==> src/rtl/dmem_io_responder_if.sv <==
`default_nettype none
// ============================================================================
// Module   : dmem_io_responder_if
// Brief    : X-stage load/store request bus and M-stage load response.
// Revision : 1.0
// ============================================================================
interface dmem_io_responder_if;
    logic [31:0] req_addr;
    logic [31:0] req_wdata;
    logic        req_we;
    logic        req_re;
    logic [2:0]  req_size;
    logic [31:0] rdata;
    logic        misalign_err;

    modport master (
        output req_addr, req_wdata, req_we, req_re, req_size,
        input  rdata, misalign_err
    );

    modport slave (
        input  req_addr, req_wdata, req_we, req_re, req_size,
        output rdata, misalign_err
    );
endinterface
`default_nettype wire

==> src/rtl/dmem_io_responder.sv <==
`default_nettype none
// ============================================================================
// Module   : dmem_io_responder
// Brief    : Byte-masked data memory front end plus UART/counter MMIO.
// Revision : 1.0
// ============================================================================
module dmem_io_responder #(
    parameter int DMEM_AWIDTH = 14
) (
    input  wire logic                   clk,
    input  wire logic                   reset,
    dmem_io_responder_if.slave          bus,
    input  wire logic                   inst_retire,
    output logic [DMEM_AWIDTH-1:0]      dmem_addr,
    output logic [31:0]                 dmem_wdata,
    output logic [3:0]                  dmem_wmask,
    input  wire logic [31:0]            dmem_rdata,
    output logic [7:0]                  uart_tx_data,
    output logic                        uart_tx_valid,
    input  wire logic                   uart_tx_ready,
    input  wire logic [7:0]             uart_rx_data,
    input  wire logic                   uart_rx_valid,
    output logic                        uart_rx_ready
);

    localparam logic [3:0] C_REGION_DMEM = 4'h1;
    localparam logic [3:0] C_REGION_MMIO = 4'h8;

    localparam logic [7:0] C_OFF_STATUS  = 8'h00;
    localparam logic [7:0] C_OFF_RX      = 8'h04;
    localparam logic [7:0] C_OFF_TX      = 8'h08;
    localparam logic [7:0] C_OFF_CYCLE   = 8'h10;
    localparam logic [7:0] C_OFF_INSTRET = 8'h14;
    localparam logic [7:0] C_OFF_CNT_CLR = 8'h18;

    localparam logic [1:0] C_SZ_B = 2'b00;
    localparam logic [1:0] C_SZ_H = 2'b01;
    localparam logic [1:0] C_SZ_W = 2'b10;

    localparam logic [2:0] C_F3_LB  = 3'b000;
    localparam logic [2:0] C_F3_LH  = 3'b001;
    localparam logic [2:0] C_F3_LW  = 3'b010;
    localparam logic [2:0] C_F3_LBU = 3'b100;
    localparam logic [2:0] C_F3_LHU = 3'b101;

    // Request decode
    logic        w_is_dmem;
    logic        w_is_mmio;
    logic [7:0]  w_off;
    logic [1:0]  w_lo;
    logic [1:0]  w_sz;
    logic        w_misaligned;
    logic        w_mmio_ok;
    logic [3:0]  w_lane_mask;
    logic [31:0] w_lane_wdata;
    logic [31:0] w_mmio_rdata;
    logic        w_tx_store;
    logic        w_cnt_clear;
    logic        w_unused;

    // State
    logic [31:0] r_cycle;
    logic [31:0] r_instret;
    logic        r_tx_valid;
    logic [7:0]  r_tx_data;

    // Load pipeline register
    logic        r_re_q;
    logic        r_is_dmem;
    logic        r_is_mmio;
    logic [1:0]  r_lo;
    logic [2:0]  r_size;
    logic [31:0] r_mmio_q;
    logic        r_misalign;

    // Load extraction
    logic [31:0] w_src;
    logic [7:0]  w_byte;
    logic [15:0] w_half;
    logic [31:0] w_load_data;

    assign w_is_dmem = (bus.req_addr[31:28] == C_REGION_DMEM);
    assign w_is_mmio = (bus.req_addr[31:28] == C_REGION_MMIO);
    assign w_off     = bus.req_addr[7:0];
    assign w_lo      = bus.req_addr[1:0];
    assign w_sz      = bus.req_size[1:0];
    assign w_unused  = &{1'b0, bus.req_addr};

    assign w_misaligned = ((w_sz == C_SZ_H) && w_lo[0]) ||
                          ((w_sz == C_SZ_W) && (w_lo != 2'b00));
    assign w_mmio_ok    = w_is_mmio && !w_misaligned;

    always_comb begin
        w_lane_mask  = 4'b0000;
        w_lane_wdata = bus.req_wdata;
        case (w_sz)
            C_SZ_B: begin
                w_lane_mask  = 4'b0001 << w_lo;
                w_lane_wdata = {4{bus.req_wdata[7:0]}};
            end
            C_SZ_H: begin
                w_lane_mask  = 4'b0011 << {w_lo[1], 1'b0};
                w_lane_wdata = {2{bus.req_wdata[15:0]}};
            end
            C_SZ_W: w_lane_mask = 4'b1111;
            default: w_lane_mask = 4'b0000;
        endcase
    end

    assign dmem_addr  = bus.req_addr[DMEM_AWIDTH+1:2];
    assign dmem_wdata = w_lane_wdata;
    assign dmem_wmask = (bus.req_we && w_is_dmem && !w_misaligned) ? w_lane_mask : 4'b0000;

    always_comb begin
        w_mmio_rdata = 32'h0;
        case (w_off)
            C_OFF_STATUS:  w_mmio_rdata = {30'h0, uart_rx_valid, ~r_tx_valid};
            C_OFF_RX:      w_mmio_rdata = {24'h0, uart_rx_data};
            C_OFF_CYCLE:   w_mmio_rdata = r_cycle;
            C_OFF_INSTRET: w_mmio_rdata = r_instret;
            default:       w_mmio_rdata = 32'h0;
        endcase
    end

    // Only full-word or byte reads of the RX register consume the byte.
    assign uart_rx_ready = bus.req_re && w_mmio_ok && (w_off == C_OFF_RX) &&
                           ((bus.req_size == C_F3_LW) || (bus.req_size == C_F3_LB) ||
                            (bus.req_size == C_F3_LBU));

    // A buffer draining this cycle may be refilled on the same edge.
    assign w_tx_store  = bus.req_we && w_mmio_ok && (w_off == C_OFF_TX) &&
                         (!r_tx_valid || uart_tx_ready);
    assign w_cnt_clear = bus.req_we && w_mmio_ok && (w_off == C_OFF_CNT_CLR);

    always_ff @(posedge clk) begin
        if (reset) begin
            r_cycle    <= 32'h0;
            r_instret  <= 32'h0;
            r_tx_valid <= 1'b0;
            r_tx_data  <= 8'h0;
            r_re_q     <= 1'b0;
            r_is_dmem  <= 1'b0;
            r_is_mmio  <= 1'b0;
            r_lo       <= 2'b00;
            r_size     <= 3'b000;
            r_mmio_q   <= 32'h0;
            r_misalign <= 1'b0;
        end else begin
            r_cycle <= w_cnt_clear ? 32'h0 : r_cycle + 32'd1;
            if (w_cnt_clear) begin
                r_instret <= 32'h0;
            end else if (inst_retire) begin
                r_instret <= r_instret + 32'd1;
            end

            if (w_tx_store) begin
                r_tx_valid <= 1'b1;
                r_tx_data  <= bus.req_wdata[7:0];
            end else if (uart_tx_ready) begin
                r_tx_valid <= 1'b0;
            end

            r_re_q     <= bus.req_re && !w_misaligned;
            r_is_dmem  <= w_is_dmem;
            r_is_mmio  <= w_is_mmio;
            r_lo       <= w_lo;
            r_size     <= bus.req_size;
            r_mmio_q   <= w_mmio_rdata;
            r_misalign <= (bus.req_we || bus.req_re) && w_misaligned;
        end
    end

    assign w_src  = r_is_dmem ? dmem_rdata : (r_is_mmio ? r_mmio_q : 32'h0);
    assign w_byte = w_src[{r_lo, 3'b000} +: 8];
    assign w_half = r_lo[1] ? w_src[31:16] : w_src[15:0];

    always_comb begin
        w_load_data = 32'h0;
        if (r_re_q) begin
            case (r_size)
                C_F3_LB:  w_load_data = {{24{w_byte[7]}}, w_byte};
                C_F3_LH:  w_load_data = {{16{w_half[15]}}, w_half};
                C_F3_LW:  w_load_data = w_src;
                C_F3_LBU: w_load_data = {24'h0, w_byte};
                C_F3_LHU: w_load_data = {16'h0, w_half};
                default:  w_load_data = 32'h0;
            endcase
        end
    end

    assign bus.rdata        = w_load_data;
    assign bus.misalign_err = r_misalign;
    assign uart_tx_data     = r_tx_data;
    assign uart_tx_valid    = r_tx_valid;

endmodule
`default_nettype wire

==> src/flat_wrapper.sv <==
// flat-port wrapper written by rule: the top's interface ports become plain ports
module dmem_io_responder_flat 
#(
    parameter int DMEM_AWIDTH = 14
)
  (clk, reset, inst_retire, dmem_addr, dmem_wdata, dmem_wmask, dmem_rdata, uart_tx_data, uart_tx_valid, uart_tx_ready, uart_rx_data, uart_rx_valid, uart_rx_ready, bus_req_addr, bus_req_wdata, bus_req_we, bus_req_re, bus_req_size, bus_rdata, bus_misalign_err);
  dmem_io_responder_if bus_i ();
  input  wire logic clk;
  input  wire logic reset;
  input  wire logic inst_retire;
  output logic [DMEM_AWIDTH-1:0] dmem_addr;
  output logic [31:0] dmem_wdata;
  output logic [3:0] dmem_wmask;
  input  wire logic [31:0] dmem_rdata;
  output logic [7:0] uart_tx_data;
  output logic uart_tx_valid;
  input  wire logic uart_tx_ready;
  input  wire logic [7:0] uart_rx_data;
  input  wire logic uart_rx_valid;
  output logic uart_rx_ready;
  input wire logic [$bits(bus_i.req_addr)-1:0] bus_req_addr;
  input wire logic [$bits(bus_i.req_wdata)-1:0] bus_req_wdata;
  input wire logic [$bits(bus_i.req_we)-1:0] bus_req_we;
  input wire logic [$bits(bus_i.req_re)-1:0] bus_req_re;
  input wire logic [$bits(bus_i.req_size)-1:0] bus_req_size;
  output wire logic [$bits(bus_i.rdata)-1:0] bus_rdata;
  output wire logic [$bits(bus_i.misalign_err)-1:0] bus_misalign_err;
  assign bus_i.req_addr = bus_req_addr;
  assign bus_i.req_wdata = bus_req_wdata;
  assign bus_i.req_we = bus_req_we;
  assign bus_i.req_re = bus_req_re;
  assign bus_i.req_size = bus_req_size;
  assign bus_rdata = bus_i.rdata;
  assign bus_misalign_err = bus_i.misalign_err;
  dmem_io_responder #(.DMEM_AWIDTH(DMEM_AWIDTH)) u_core (.clk(clk), .reset(reset), .bus(bus_i), .inst_retire(inst_retire), .dmem_addr(dmem_addr), .dmem_wdata(dmem_wdata), .dmem_wmask(dmem_wmask), .dmem_rdata(dmem_rdata), .uart_tx_data(uart_tx_data), .uart_tx_valid(uart_tx_valid), .uart_tx_ready(uart_tx_ready), .uart_rx_data(uart_rx_data), .uart_rx_valid(uart_rx_valid), .uart_rx_ready(uart_rx_ready));
endmodule
==> config.mk <==
export PLATFORM = ihp-sg13g2
export DESIGN_NAME = dmem_io_responder_flat
export DESIGN_NICKNAME = d
export VERILOG_FILES = /design/src/rtl/dmem_io_responder_if.sv /design/src/rtl/dmem_io_responder.sv /design/src/flat_wrapper.sv
export SDC_FILE = /design/constraint.sdc
export NUM_CORES = 1
export LEC_CHECK = 0
export BUFFER_PORTS_ARGS = -buffer_cell sg13g2_buf_2
export CAP_MARGIN = 10
export CORE_ASPECT_RATIO = 1.4
export CORE_UTILIZATION = 47
export DETAILED_ROUTE_END_ITERATION = 12
export PLACE_DENSITY = 0.73
export SLEW_MARGIN = 30
export SYNTH_ARGS = -nofsm -noshare
export SYNTH_HDL_FRONTEND = slang
export SYNTH_SLANG_ARGS = --single-unit
==> constraint.sdc <==
create_clock -name clk -period 2.2 [get_ports clk]
set_clock_uncertainty 0.1 [all_clocks]
set_input_delay 0 -clock clk [delete_from_list [all_inputs] [get_ports clk]]
set_output_delay 0 -clock clk [all_outputs]
set_load 0.02 [all_outputs]
# Word-level counts from Yosys, hierarchy flattened
# Cells that the tools add are included.
[totals]
output_inout_bits = 93
input_bits = 114
latch_bits = 0
mem_count = 0
ramBits = 0
mem_bits_ro = 0
regBits = 114
[classes]
mul = 0
n_eq_ne = 15
shift = 3
add_sub_neg = 2
bitwise = 1
magnitude_cmp = 0
reduce_logical = 28
n_mux = 11
n_div = 0
[op_table]
columns = ["op", "n"]
rows = [
  ["$pmux 32 s5", 1],
  ["$pmux 32 s4", 1],
  ["$mux 32", 3],
  ["$add 32x1->32 const B", 2],
  ["$pmux 32 s2", 1],
  ["$shiftx 32x6->8", 1],
  ["$eq 8x5->1 const B", 3],
  ["$mux 16", 1],
  ["$logic_and 1x1->1", 14],
  ["$pmux 4 s3", 1],
  ["$eq 3x3->1 const B", 3],
  ["$eq 8x3->1 const B", 1],
  ["$eq 8x4->1 const B", 1],
  ["$logic_not 8->1", 1],
  ["$eq 3x2->1 const B", 2],
  ["$logic_not 3->1", 2],
  ["$logic_or 1x1->1", 5],
  ["$eq 4x1->1 const B", 1],
  ["$eq 4x4->1 const B", 1],
  ["$mux 4", 1],
  ["$reduce_bool 2->1", 2],
  ["$shl 1x2->4 const A", 1],
  ["$shl 2x2->4 const A", 1],
  ["$eq 3x1->1 const B", 1],
  ["other kinds (7)", 9],
]

# Logic depth before layout (Yosys ltp)
# Gate-level depths: netlist of run 1.
[logic_depth]
ltp_word = 9
mapped_depth = 8
depth_no_buf = 5

# Worst setup path after synthesis of run 1
# Ideal clock, no wire load.
[synth_path]
kind = "reg-to-reg"
from = "register u_core.r_cycle[0]"
to = "register u_core.r_cycle[29]"
path_stages_with_launch = 9
path_buffers = 3
arrival_time_ps = 1233
slack_ps = 743
required_time_ps = 1976
path_cell_list = "dfrbpq_1 buf_8 nand4_1 buf_4 or4_1 buf_4 nor4_2 nand4_1 a21oi_1"
[synth_via]
elab_chain_len = 1
[synth_rtl]
columns = ["item", "line", "rtl"]
rows = [
  ["start, declared", "dmem_io_responder.sv:62", "logic [31:0] r_cycle;"],
  ["start signal, assigned", "dmem_io_responder.sv:149", "r_cycle <= w_cnt_clear ? 32'h0 : r_cycle + 32'd1;"],
  ["$add 32x1->32", "dmem_io_responder.sv:149", ""],
]
# No other way between the ends.
# A chain may end at the register's enable or synchronous reset.

# Worst setup path in the final report of run 1
[layout_path]
from = "register u_core.r_is_dmem"
to = "output bus_rdata[23]"
[layout_via]
elab_chain_len = 4
word_cells_on_any_way = 5
cone_classes = "shift: 1; mux: 4"
[layout_rtl]
columns = ["item", "line", "rtl"]
rows = [
  ["start, declared", "dmem_io_responder.sv:69", "logic r_is_dmem;"],
  ["start signal, assigned", "dmem_io_responder.sv:164", "r_is_dmem <= w_is_dmem;"],
  ["$mux 32 (*)", "dmem_io_responder.sv:173", "assign w_src = r_is_dmem ? dmem_rdata : (r_is_mmio ? r_mmio_q : 32'h0);"],
  ["$shiftx 32x6->8 or $mux 16 (tied branches)", "dmem_io_responder.sv:174, dmem_io_responder.sv:175", ""],
  ["$pmux 32 s5 (*)", "dmem_io_responder.sv:180", "case (r_size)"],
  ["$mux 32 (*)", "dmem_io_responder.sv:179", "if (r_re_q) begin"],
  ["end, declared", "flat_wrapper.sv:26", "output wire logic [$bits(bus_i.rdata)-1:0] bus_rdata;"],
]
# Every way passes the cells marked *; elsewhere a longest branch is shown, timed or not.

==> PnR_summary.wiki, run 1 <==
{| class="wikitable"
! Metric !! Value
|-
| Cells after DPL || 1,097
|-
| Row Count || 50
|-
| Gate count after technology mapping || 832
|-
| Violated checks || max-fanout violations
|-
| Post-synthesis instance area || 12,500 µm²
|-
| Slowest cell on crit path || dfrbpq_1
|-
| HPWL reported at the end of detailed placement || between 20 and 25 mm
|-
| RD Place Congestion || 0.602
|-
| CTS tree || done
|-
| Global-route wire length before repair || approximately 47 mm
|-
| HP Class || in2out
|-
| Clock-pin transition on the worst setup and hold timing paths || 0.02 ns
|-
| Top_reg_cell synth || dfrbpq_1
|-
| Achievable Freq || approximately 510 MHz
|-
| Seq cells post-synth || 114
|-
| Syn_area_per_cell || between 15 and 20 µm²
|-
| Worst hold margin || between 0.04 and 0.05 ns
|-
| Number of global-route vias before repair || 6,707
|-
| Area growth, synth to finish || 36.9%
|-
| Crit path capture type || primary output
|-
| Max-cap viol count || 0
|-
| Metal4 wirelength from detailed routing || 1.35 mm
|-
| Top fanout value on the critical path || 8
|-
| TritonCTS buffer count || 49
|-
| Leakage power figure || a little under 700 nW
|-
| Pins over their fanout limit || 1
|-
| Routed wirelength normalized by instance count || 24.7 µm
|-
| First DRT Iteration DRCs || 581
|-
| Die Width || 173 µm
|-
| Max Used Layer || Metal5
|-
| Pwr/cell area || 364 nW/µm²
|-
| Floorplan die area || 39,500 µm²
|-
| Endpoint required time on the critical path || 2.10 ns
|-
| Antenna diodes || 0
|-
| Level count of the clock H-tree || 5
|-
| Clock Sinks || 114
|-
| Clock period minus worst slack || 1.95 ns
|-
| Hold violation total from the final report || 0
|-
| Critical Path Max Stage Delay || 0.27 ns
|-
| Number of primary I/O pins || 207
|-
| Number of remaining DRC errors || 0
|-
| Remaining global-route overflow || 0
|-
| Fraction of layout cells with a size suffix above 1 || 0.192
|-
| Yosys warnings || 1
|-
| Routed WL || 30.0 mm
|-
| Via count || 6,930
|-
| Ordered cell list for the critical path || buf_1, a22oi_1, a221oi_1, a21oi_1, buf_1, buf_1, a21oi_1, buf_2
|-
| Share of the cycle needed by the critical path after routing || 0.885
|-
| DRT antenna net count || 0
|-
| Taps Inserted || 0
|-
| Metal3 wire length || 12.0 mm
|-
| Aggregate global-route resource usage || 0.102
|-
| Setup Crit Path Kind || reg2out
|-
| Sequential element share of the synthesized area || 0.446
|-
| Die extent in y || 228 µm
|-
| Count of cell types in the netlist || 35
|-
| Overall power of the completed layout || around 0.0062 W
|-
| Worst ir drop on vdd || a little under 7 mV
|-
| Core Footprint || 26,000 µm²
|-
| Fraction of the core area covered by cells at the end of the flow || 0.659
|-
| Effective utilization at floorplan || 0.482
|-
| Final-stage net count || 1,317
|-
| Clock buffer depth || 3
|-
| RSZ-0062 raised after global routing || false
|-
| Number of input and output port buffers inserted || approximately 180
|-
| Kind of start point of the critical path || flip-flop
|-
| Data arrival, critical path || between 1.5 and 2 ns
|-
| 1st-pass router iterations || 5
|-
| Clock latency at the later pin of the worst-skew pair || ~0.37 ns
|-
| Result of the run || finished, violations left
|-
| Post-cts repair resize count || 0
|-
| Maximum number of pins on one net before global-route repair || 17
|-
| Final setup violation count || 0
|-
| Most frequent cells in the layout || buf_2 (178), nor2_1 (117), dfrbpq_1 (114), tiehi (114), nand2_1 (73)
|-
| Number of non-filler instances in the completed layout || 1,215
|-
| Most common cell after layout, fill and taps aside || buf_2
|-
| Clock root buffer master || buf_8
|-
| Setup TNS || 0 ns
|-
| Total count of max-transition violations in the final report || 0
|-
| Length of routed wiring on Metal2 || 16.7 mm
|-
| Vias per std cell || between 5 and 6
|-
| Headroom to the max-slew limit || 0.756
|-
| Initial antenna violation count || 0
|-
| Least-Margin Pin Slew || 0.612 ns
|-
| Most prevalent standard cell on the critical path || buf_1
|}
==> critical path: cells and delay by family (launching register included) <==
| family | cells | cell delay, ns |
|---|---|---|
| AOI/OAI and AO/OA | 4 | 0.57 |
| buffers and inverters | 4 | 0.63 |
| DFF | 1 | 0.27 |
==> sequential cells by signal, summed over array words and instances, names as in the netlist, 2 cells and up <==
register	cells
u_core.r_cycle	32
u_core.r_instret	32
u_core.r_mmio_q	32
u_core.uart_tx_data	8
u_core.r_size	3
u_core.r_lo	2
==> logic make-up after synthesis <==
group                     Yosys count  share of synthesized area
and+or+nand+nor                   351                      0.243
muxes                              33                     0.0510
buffers and inverters             125                     0.0745
AOI/OAI and AO/OA                 154                      0.123
xor gates and xnor gates           54                     0.0625
other                               1                   0.000579
DFF                               114                      0.446
==> layout make-up <==
class / instances / area, µm²
Inverter: 37 / 201
Multi-Input combinational cell: 592 / 6010
Clock buffer: 49 / 1500
Clock inverter: 14 / 76.2
Timing Repair Buffer: 295 / 2950
Sequential cell: 114 / 5580
Fill cell: 1236 / 8880
Tie cell: 114 / 827
==> through the flow <==
stage,setup slack (ns),area [µm²]
final,0.252,17200
after global routing,0.0523,17200
after CTS,0.213,17200
after detailed placement,0.468,14700
after global placement,0.485,14700
after floorplan,0.743,13400
==> per-layer routing <==
metal,global-route usage,vias to the layer above
Metal3,0.140,246
Metal2,0.288,3113
Metal1,-,3569
Metal5,0,-
Metal4,0,2
==> power breakdown <==
part           internal (W)  total (W)  switching [W]
clock               0.00217    0.00301       0.000838
sequential          0.00283    0.00284      0.0000134
combinational      0.000183   0.000392       0.000208
total               0.00518    0.00624        0.00106
==> cell usage after synthesis, drive strengths merged (4+ instances only) <==
cell type | n | area (µm²)
nand4 | 20 | 218
xor2 | 31 | 450
nor2b | 19 | 176
a21oi | 52 | 472
o21ai | 27 | 245
and3 | 8 | 102
or2 | 5 | 45.4
nand3 | 40 | 363
mux2 | 31 | 562
nand2b | 11 | 99.8
buf | 88 | 733
or3 | 5 | 63.5
inv | 37 | 201
nand3b | 4 | 50.8
nand2 | 74 | 541
xnor2 | 23 | 334
nor2 | 117 | 849
nor4 | 9 | 131
and4 | 8 | 116
a22oi | 72 | 781
and2 | 18 | 163
nor3 | 12 | 116
dfrbpq | 114 | 5580
==> path summary, 6_finish.rpt <==
path,from,endpoint,slack (ns),cells after the start
max,u_core.r_is_dmem$_SDFF_PP0_,bus_rdata[23],0.25,8
min,bus_req_addr[5],dmem_addr[3],0.05,2
max reg2reg,u_core.r_cycle[0]$_SDFF_PP0_,u_core.r_cycle[31]$_SDFF_PP0_,0.41,5
min reg2reg,u_core.r_instret[31]$_SDFFE_PP0P_,u_core.r_instret[31]$_SDFFE_PP0P_,0.23,2
==> timing repair <==
action	in CTS	in global routing
endpoints found under the setup margin	0	5
setup buffers	0	1
endpoints found under the hold margin	46	0
hold buffers	54	0
No activity file was read; power rests on OpenSTA's default activity.
==> run 2, diff against run 1 <==
--- a/config.mk
+++ b/config.mk
@@ -11,6 +11,7 @@
 export CORE_UTILIZATION = 47
 export DETAILED_ROUTE_END_ITERATION = 12
 export PLACE_DENSITY = 0.73
+export RECOVER_POWER = 25
 export SLEW_MARGIN = 30
 export SYNTH_ARGS = -nofsm -noshare
 export SYNTH_HDL_FRONTEND = slang
==> run 2 against run 1 <==
The run still ends with max-fanout violations unresolved. Critical path depth unchanged. Largest cell class unchanged. Setup slack got worse by 0.0073 ns. Wire length decreased by 0.12%. Non-clock buffer count unchanged. Highest routed layer unchanged. Utilization decreased by 0.27 points. Count of clock-buffer cells in the layout unchanged. Die area unchanged. Fmax decreased by 0.37%. Power about the same. Clock power about the same. Sequential share of layout area increased by 0.13 points. Cell count unchanged.
==> PnR_summary.wiki, run 2 (synthesis results as in run 1) <==
{| class="wikitable"
! Metric !! Value
|-
| Taps Inserted || 0
|-
| Least-Margin Pin Slew || a little over 0.6 ns
|-
| Endpoint of the worst register-to-register path || u_core.r_cycle[31]$_SDFF_PP0_
|-
| Worst hold margin || 0.0540 ns
|-
| Kind of start point of the critical path || flip-flop
|-
| Max-cap viol count || 0
|-
| Vias per std cell || between 5 and 6
|-
| Hold violation total from the final report || 0
|-
| Number of remaining DRC errors || 0
|-
| Cells after DPL || 1,097
|-
| Clock buffer depth || 3
|-
| Row Count || 50
|-
| Fraction of layout cells with a size suffix above 1 || 0.160
|-
| Clock-pin transition on the worst setup and hold timing paths || 0.02 ns
|-
| Die Width || 173 µm
|-
| Via count || 6,930
|-
| Setup TNS || 0 ns
|-
| Antenna diodes || 0
|-
| Headroom to the max-slew limit || 0.756
|-
| Terminating pin of the worst hold path || u_core.r_mmio_q[19]$_SDFF_PP0_
|-
| Hold Crit Depth || 5
|-
| HP Start || bus_req_addr[5]
|-
| Most common cell after layout, fill and taps aside || buf_2
|-
| Routed WL || 30.0 mm
|-
| Final setup violation count || 0
|-
| TritonCTS buffer count || 49
|-
| Flop2flop setup slack || roughly 0.41 ns
|-
| CTS tree || done
|-
| DRT antenna net count || 0
|-
| Floorplan die area || 39,500 µm²
|-
| Level count of the clock H-tree || 5
|-
| Clock latency at the later pin of the worst-skew pair || 0.37 ns
|-
| 1st-pass router iterations || 4
|-
| Global-route wire length before repair || 46.5 mm
|-
| Crit path capture type || primary output
|-
| Effective utilization at floorplan || 0.482
|-
| HP Class || in2reg
|-
| Largest registers ranked by flip-flop count || u_core.r_cycle (32), u_core.r_instret (32), u_core.r_mmio_q (32)
|-
| Achievable Freq || 511 MHz
|-
| Number of input and output port buffers inserted || 178
|-
| Share of the cycle needed by the critical path after routing || 0.889
|-
| Endpoint required time on the critical path || roughly 2.1 ns
|-
| Setup Crit Path Kind || reg2out
|-
| Top fanout value on the critical path || 8
|-
| Pwr/cell area || approximately 360 nW/µm²
|-
| Path depth of the worst reg2reg path || 5
|-
| Worst ir drop on vdd || 6.76 mV
|-
| Launching point of the worst reg2reg path || u_core.r_cycle[0]$_SDFF_PP0_
|-
| Pins over their fanout limit || 1
|-
| HPWL reported at the end of detailed placement || 22.9 mm
|-
| Total count of max-transition violations in the final report || 0
|-
| Fraction of the core area covered by cells at the end of the flow || 0.656
|-
| Number of primary I/O pins || 207
|-
| Leakage power figure || 681 nW
|-
| Area growth, synth to finish || 36.3%
|-
| Most frequent cells in the layout || buf_2 (139), nor2_1 (117), dfrbpq_1 (114), tiehi (114), buf_1 (102)
|-
| Core Footprint || about 26,000 µm²
|-
| Number of global-route vias before repair || 6,707
|-
| Aggregate global-route resource usage || 0.102
|-
| DP Worst Slack || 0.468 ns
|-
| RSZ-0062 raised after global routing || false
|-
| Clock root buffer master || buf_8
|-
| RD Place Congestion || 0.602
|-
| First DRT Iteration DRCs || 630
|-
| Clock period minus worst slack || about 2.0 ns
|-
| Violated checks || max-fanout violations
|-
| Remaining global-route overflow || 0
|-
| Routed wirelength normalized by instance count || 24.7 µm
|-
| Die extent in y || ~230 µm
|-
| Clock Sinks || 114
|-
| Final setup slack of the worst path || 0.245 ns
|-
| Data arrival, critical path || 1.86 ns
|-
| Number of non-filler instances in the completed layout || between 1,000 and 1,500
|-
| Initial antenna violation count || 0
|-
| Final-stage net count || 1,317
|-
| Result of the run || finished, violations left
|-
| Maximum number of pins on one net before global-route repair || 17
|}
==> run 2: changes by cell type in the layout (fill, tap and decap cells not counted) <==
cell,change
buf_1,+39
buf_2,-39
==> run 2: power breakdown <==
group	switching, W	internal, W	total (W)
clock	0.000839	0.00217	0.00301
sequential	0.0000133	0.00283	0.00284
combinational	0.000208	0.000177	0.000385
==> run 2: worst max-delay path, stage by stage (launching register included) <==
cell	delay, ns
dfrbpq_1	0.27
buf_1	0.20
a22oi_1	0.18
a221oi_1	0.21
a21oi_1	0.08
buf_1	0.15
buf_1	0.16
a21oi_1	0.10
buf_2	0.12
==> run 2: worst max-delay path by stage <==
stage / startpoint / to
after floorplan: u_core.r_cycle[0]$_SDFF_PP0_ / u_core.r_cycle[29]$_SDFF_PP0_
after global placement: u_core.r_cycle[0]$_SDFF_PP0_ / u_core.r_cycle[31]$_SDFF_PP0_
after detailed placement: u_core.r_cycle[0]$_SDFF_PP0_ / u_core.r_cycle[29]$_SDFF_PP0_
after CTS: u_core.r_is_dmem$_SDFF_PP0_ / bus_rdata[29]
after global routing: u_core.r_is_dmem$_SDFF_PP0_ / bus_rdata[22]
final: u_core.r_is_dmem$_SDFF_PP0_ / bus_rdata[22]
==> run 2: what timing repair did <==
action	in CTS	in global routing
endpoints found under the hold margin	46	0
hold buffers	54	0
resized for setup	0	0
setup buffers	0	1
endpoints found under the setup margin	0	5
==> run 2: stage by stage <==
stage / total power [W] / cell area [µm²]
finish: 0.00623 / 17100
global route: 0.00640 / 17100
CTS: 0.00624 / 17200
detailed placement: 0.00318 / 14700
global placement: 0.00318 / 14700
floorplan: 0.00306 / 13400
==> run 2: area by class of cell <==
cell class                      instances  area [µm²]
Sequential cell                       114        5580
Multi-Input combinational cell        592        6010
Tie cell                              114         827
Clock buffer                           49        1500
Timing Repair Buffer                  295        2880
Fill cell                            1265        8950
Inverter                               37         201
Clock inverter                         14        76.2
==> run 2: routing by layer <==
| metal | part of all wire | global-route usage | wire length (µm) | vias up |
|---|---|---|---|---|
| Metal5 | 0.0011 | 0 | 33 | - |
| Metal4 | 0.045 | 0 | 1350 | 6 |
| Metal3 | 0.40 | 0.140 | 11900 | 241 |
| Metal2 | 0.56 | 0.288 | 16700 | 3113 |
| Metal1 | - | - | - | 3570 |
==> run 3, diff against run 2 <==
==> constraint.sdc (replaced) <==
create_clock -name clk -period 2.2 [get_ports clk]
set_clock_uncertainty 0.1 [all_clocks]
set_input_delay 0.33 -clock clk [delete_from_list [all_inputs] [get_ports clk]]
set_output_delay 0.33 -clock clk [all_outputs]
set_load 0.02 [all_outputs]
==> run 3 against run 2 <==
The flow still finishes with violations (max-fanout violations). First-iteration DRC count down 20%. Final area down 4.8%. Hold slack worse by 0.0075 ns. Die area unchanged. Register-to-register slack better by 0.02 ns. Combinational power down 16%. Sequential power about the same. Clock power about the same. Setup slack worse by 0.16 ns. Via count down 4.0%. Critical path type unchanged. Highest routed layer unchanged.
==> PnR_summary.wiki, run 3 (synthesis results as in run 1) <==
{| class="wikitable"
! Metric !! Value
|-
| Result of the run || finished, violations left
|-
| Violated checks || max-fanout violations
|-
| Worst Setup EP || bus_rdata[15]
|-
| Taps Inserted || 0
|-
| Remaining global-route overflow || 0
|-
| Row Count || 50
|-
| Final design area excluding fillers || roughly 16,000 µm²
|-
| Die extent in y || 228 µm
|-
| Number of global-route vias before repair || 6,467
|-
| Kind of start point of the critical path || flip-flop
|-
| Most frequent cells in the layout || buf_2 (149), nor2_1 (117), dfrbpq_1 (114), tiehi (114), buf_1 (96)
|-
| Clock period minus worst slack || 2.11 ns
|-
| Setup TNS || 0 ns
|-
| Crit path capture type || primary output
|-
| Comb power frac || 0.053
|-
| HP Class || in2reg
|-
| Level count of the clock H-tree || 5
|-
| Hold violation total from the final report || 0
|-
| Aggregate global-route resource usage || 0.0970
|-
| Core Footprint || 26,000 µm²
|-
| Total count of max-transition violations in the final report || 0
|-
| Clock Sinks || 114
|-
| Fraction of the core area covered by cells at the end of the flow || 0.625
|-
| Endpoint of the worst register-to-register path || u_core.r_cycle[31]$_SDFF_PP0_
|-
| Achievable Freq || 473 MHz
|-
| Least-Margin Pin Slew || 0.623 ns
|-
| Pwr/cell area || 378 nW/µm²
|-
| Data arrival, critical path || 1.68 ns
|-
| Worst ir drop on vdd || 12.4 mV
|-
| Flop2flop setup slack || 0.43 ns
|-
| Number of non-filler instances in the completed layout || 1,166
|-
| Antenna diodes || 0
|-
| Routed wirelength normalized by instance count || 24.5 µm
|-
| Number of input and output port buffers inserted || approximately 180
|-
| Leakage power figure || approximately 700 nW
|-
| First DRT Iteration DRCs || 503
|-
| NetSw || 0.00102 W
|-
| Vias per std cell || 5.70
|-
| Cell internal pwr || 0.00513 W
|-
| Launching point of the worst reg2reg path || u_core.r_cycle[10]$_SDFF_PP0_
|-
| Placed Area || 14,700 µm²
|-
| Die Width || 173 µm
|-
| Routed WL || 28.6 mm
|-
| Clock-pin transition on the worst setup and hold timing paths || ~0.020 ns
|-
| Via count || 6,651
|-
| Number of buffers inserted by hold repair at cts || 0
|-
| Clock power share || 0.485
|-
| Headroom to the max-slew limit || 0.752
|-
| Number of remaining DRC errors || 0
|-
| Cells after DPL || 1,098
|-
| Number of primary I/O pins || 207
|-
| Pins over their fanout limit || 1
|-
| RD Place Congestion || 0.600
|-
| Most common cell after layout, fill and taps aside || buf_2
|-
| Clock latency at the later pin of the worst-skew pair || 0.37 ns
|-
| Setup Crit Path Kind || reg2out
|-
| Global-route wire length before repair || 43.8 mm
|-
| Path depth of the worst reg2reg path || 5
|-
| Final-stage net count || around 1,300
|-
| DRT antenna net count || 0
|-
| CTS tree || done
|-
| Sw Share || 0.166
|-
| Fraction of power consumed by sequential logic || 0.462
|-
| Max-cap viol count || 0
|-
| HPWL reported at the end of detailed placement || 23.1 mm
|-
| 1st-pass router iterations || 5
|-
| Final setup violation count || 0
|-
| Initial antenna violation count || 0
|-
| Fraction of layout cells with a size suffix above 1 || 0.177
|-
| Floorplan die area || a little under 40,000 µm²
|-
| Share of the cycle needed by the critical path after routing || 0.961
|-
| Worst setup path start || u_core.r_is_mmio$_SDFF_PP0_
|-
| Endpoint required time on the critical path || 1.77 ns
|-
| Top fanout value on the critical path || 8
|-
| Largest registers ranked by flip-flop count || u_core.r_cycle (32), u_core.r_instret (32), u_core.r_mmio_q (32)
|-
| Clock buffer depth || 3
|-
| TritonCTS buffer count || between 40 and 50
|-
| Clock root buffer master || buf_8
|-
| Effective utilization at floorplan || 0.482
|-
| Area growth, synth to finish || 29.8%
|-
| Maximum number of pins on one net before global-route repair || 17
|}
-- run 3: power by group through the flow --
stage          Sequential, W  Combinational [W]  Clock, W
4_1_cts              0.00284           0.000323   0.00301
6_report             0.00284           0.000325   0.00299
3_3_place_gp         0.00286           0.000317         0
3_5_place_dp         0.00286           0.000321         0
2_1_floorplan        0.00286           0.000202         0
5_1_grt              0.00284           0.000354   0.00312
-- run 3: cell type report --
cell class / count / area (µm²)
tie: 114 / 827
fill: 1406 / 9760
clock inverter: 14 / 76.2
sequential: 114 / 5580
clock buffer: 49 / 1500
timing repair buffer: 246 / 2060
inverter: 37 / 201
multi-input combinational: 592 / 6020
-- run 3: metal layers --
layer	wire length [µm]	GRT usage	vias to the layer above
Metal1	-	-	3468
Metal2	16200	0.272	3001
Metal3	11400	0.133	180
Metal4	995	0.00116	2
Metal5	12	0	-
-- run 3: critical path, cell delays in order (launching register included) --
cell and delay [ns]:
dfrbpq_1 0.20, nor2b_2 0.18, a22oi_1 0.16, a221oi_1 0.25
buf_1 0.14, o21ai_1 0.08, buf_4 0.11, a21oi_1 0.09
buf_2 0.13
-- run 3: metrics by stage --
stage	setup slack, ns	hold slack (ns)	power (W)
6_report	0.0851	0.0465	0.00615
3_5_place_dp	0.346	0.216	0.00318
4_1_cts	0.0272	0.0283	0.00617
5_1_grt	-0.0275	0.0203	0.00632
2_1_floorplan	0.701	0.187	0.00306
3_3_place_gp	0.367	0.210	0.00318
-- run 3: how the worst min path moves through the flow --
stage / slack, ns / endpoint / cells past startpoint / startpoint
after global placement: 0.21 / u_core.r_cycle[31]$_SDFF_PP0_ / 2 / u_core.r_cycle[31]$_SDFF_PP0_
after CTS: 0.03 / u_core.r_is_dmem$_SDFF_PP0_ / 2 / bus_req_addr[28]
final: 0.05 / u_core.r_size[2]$_SDFF_PP0_ / 2 / bus_req_size[2]
after detailed placement: 0.22 / u_core.r_cycle[31]$_SDFF_PP0_ / 2 / u_core.r_cycle[30]$_SDFF_PP0_
after global routing: 0.02 / u_core.r_size[2]$_SDFF_PP0_ / 2 / bus_req_size[2]
after floorplan: 0.19 / u_core.r_instret[31]$_SDFFE_PP0P_ / 2 / u_core.r_instret[31]$_SDFFE_PP0P_
-- run 3: repair_timing --
item	4_1_cts	5_1_grt
gates resized for setup	2	1
setup buffers	0	5
setup endpoints to repair	8	19
pin swaps	1	3
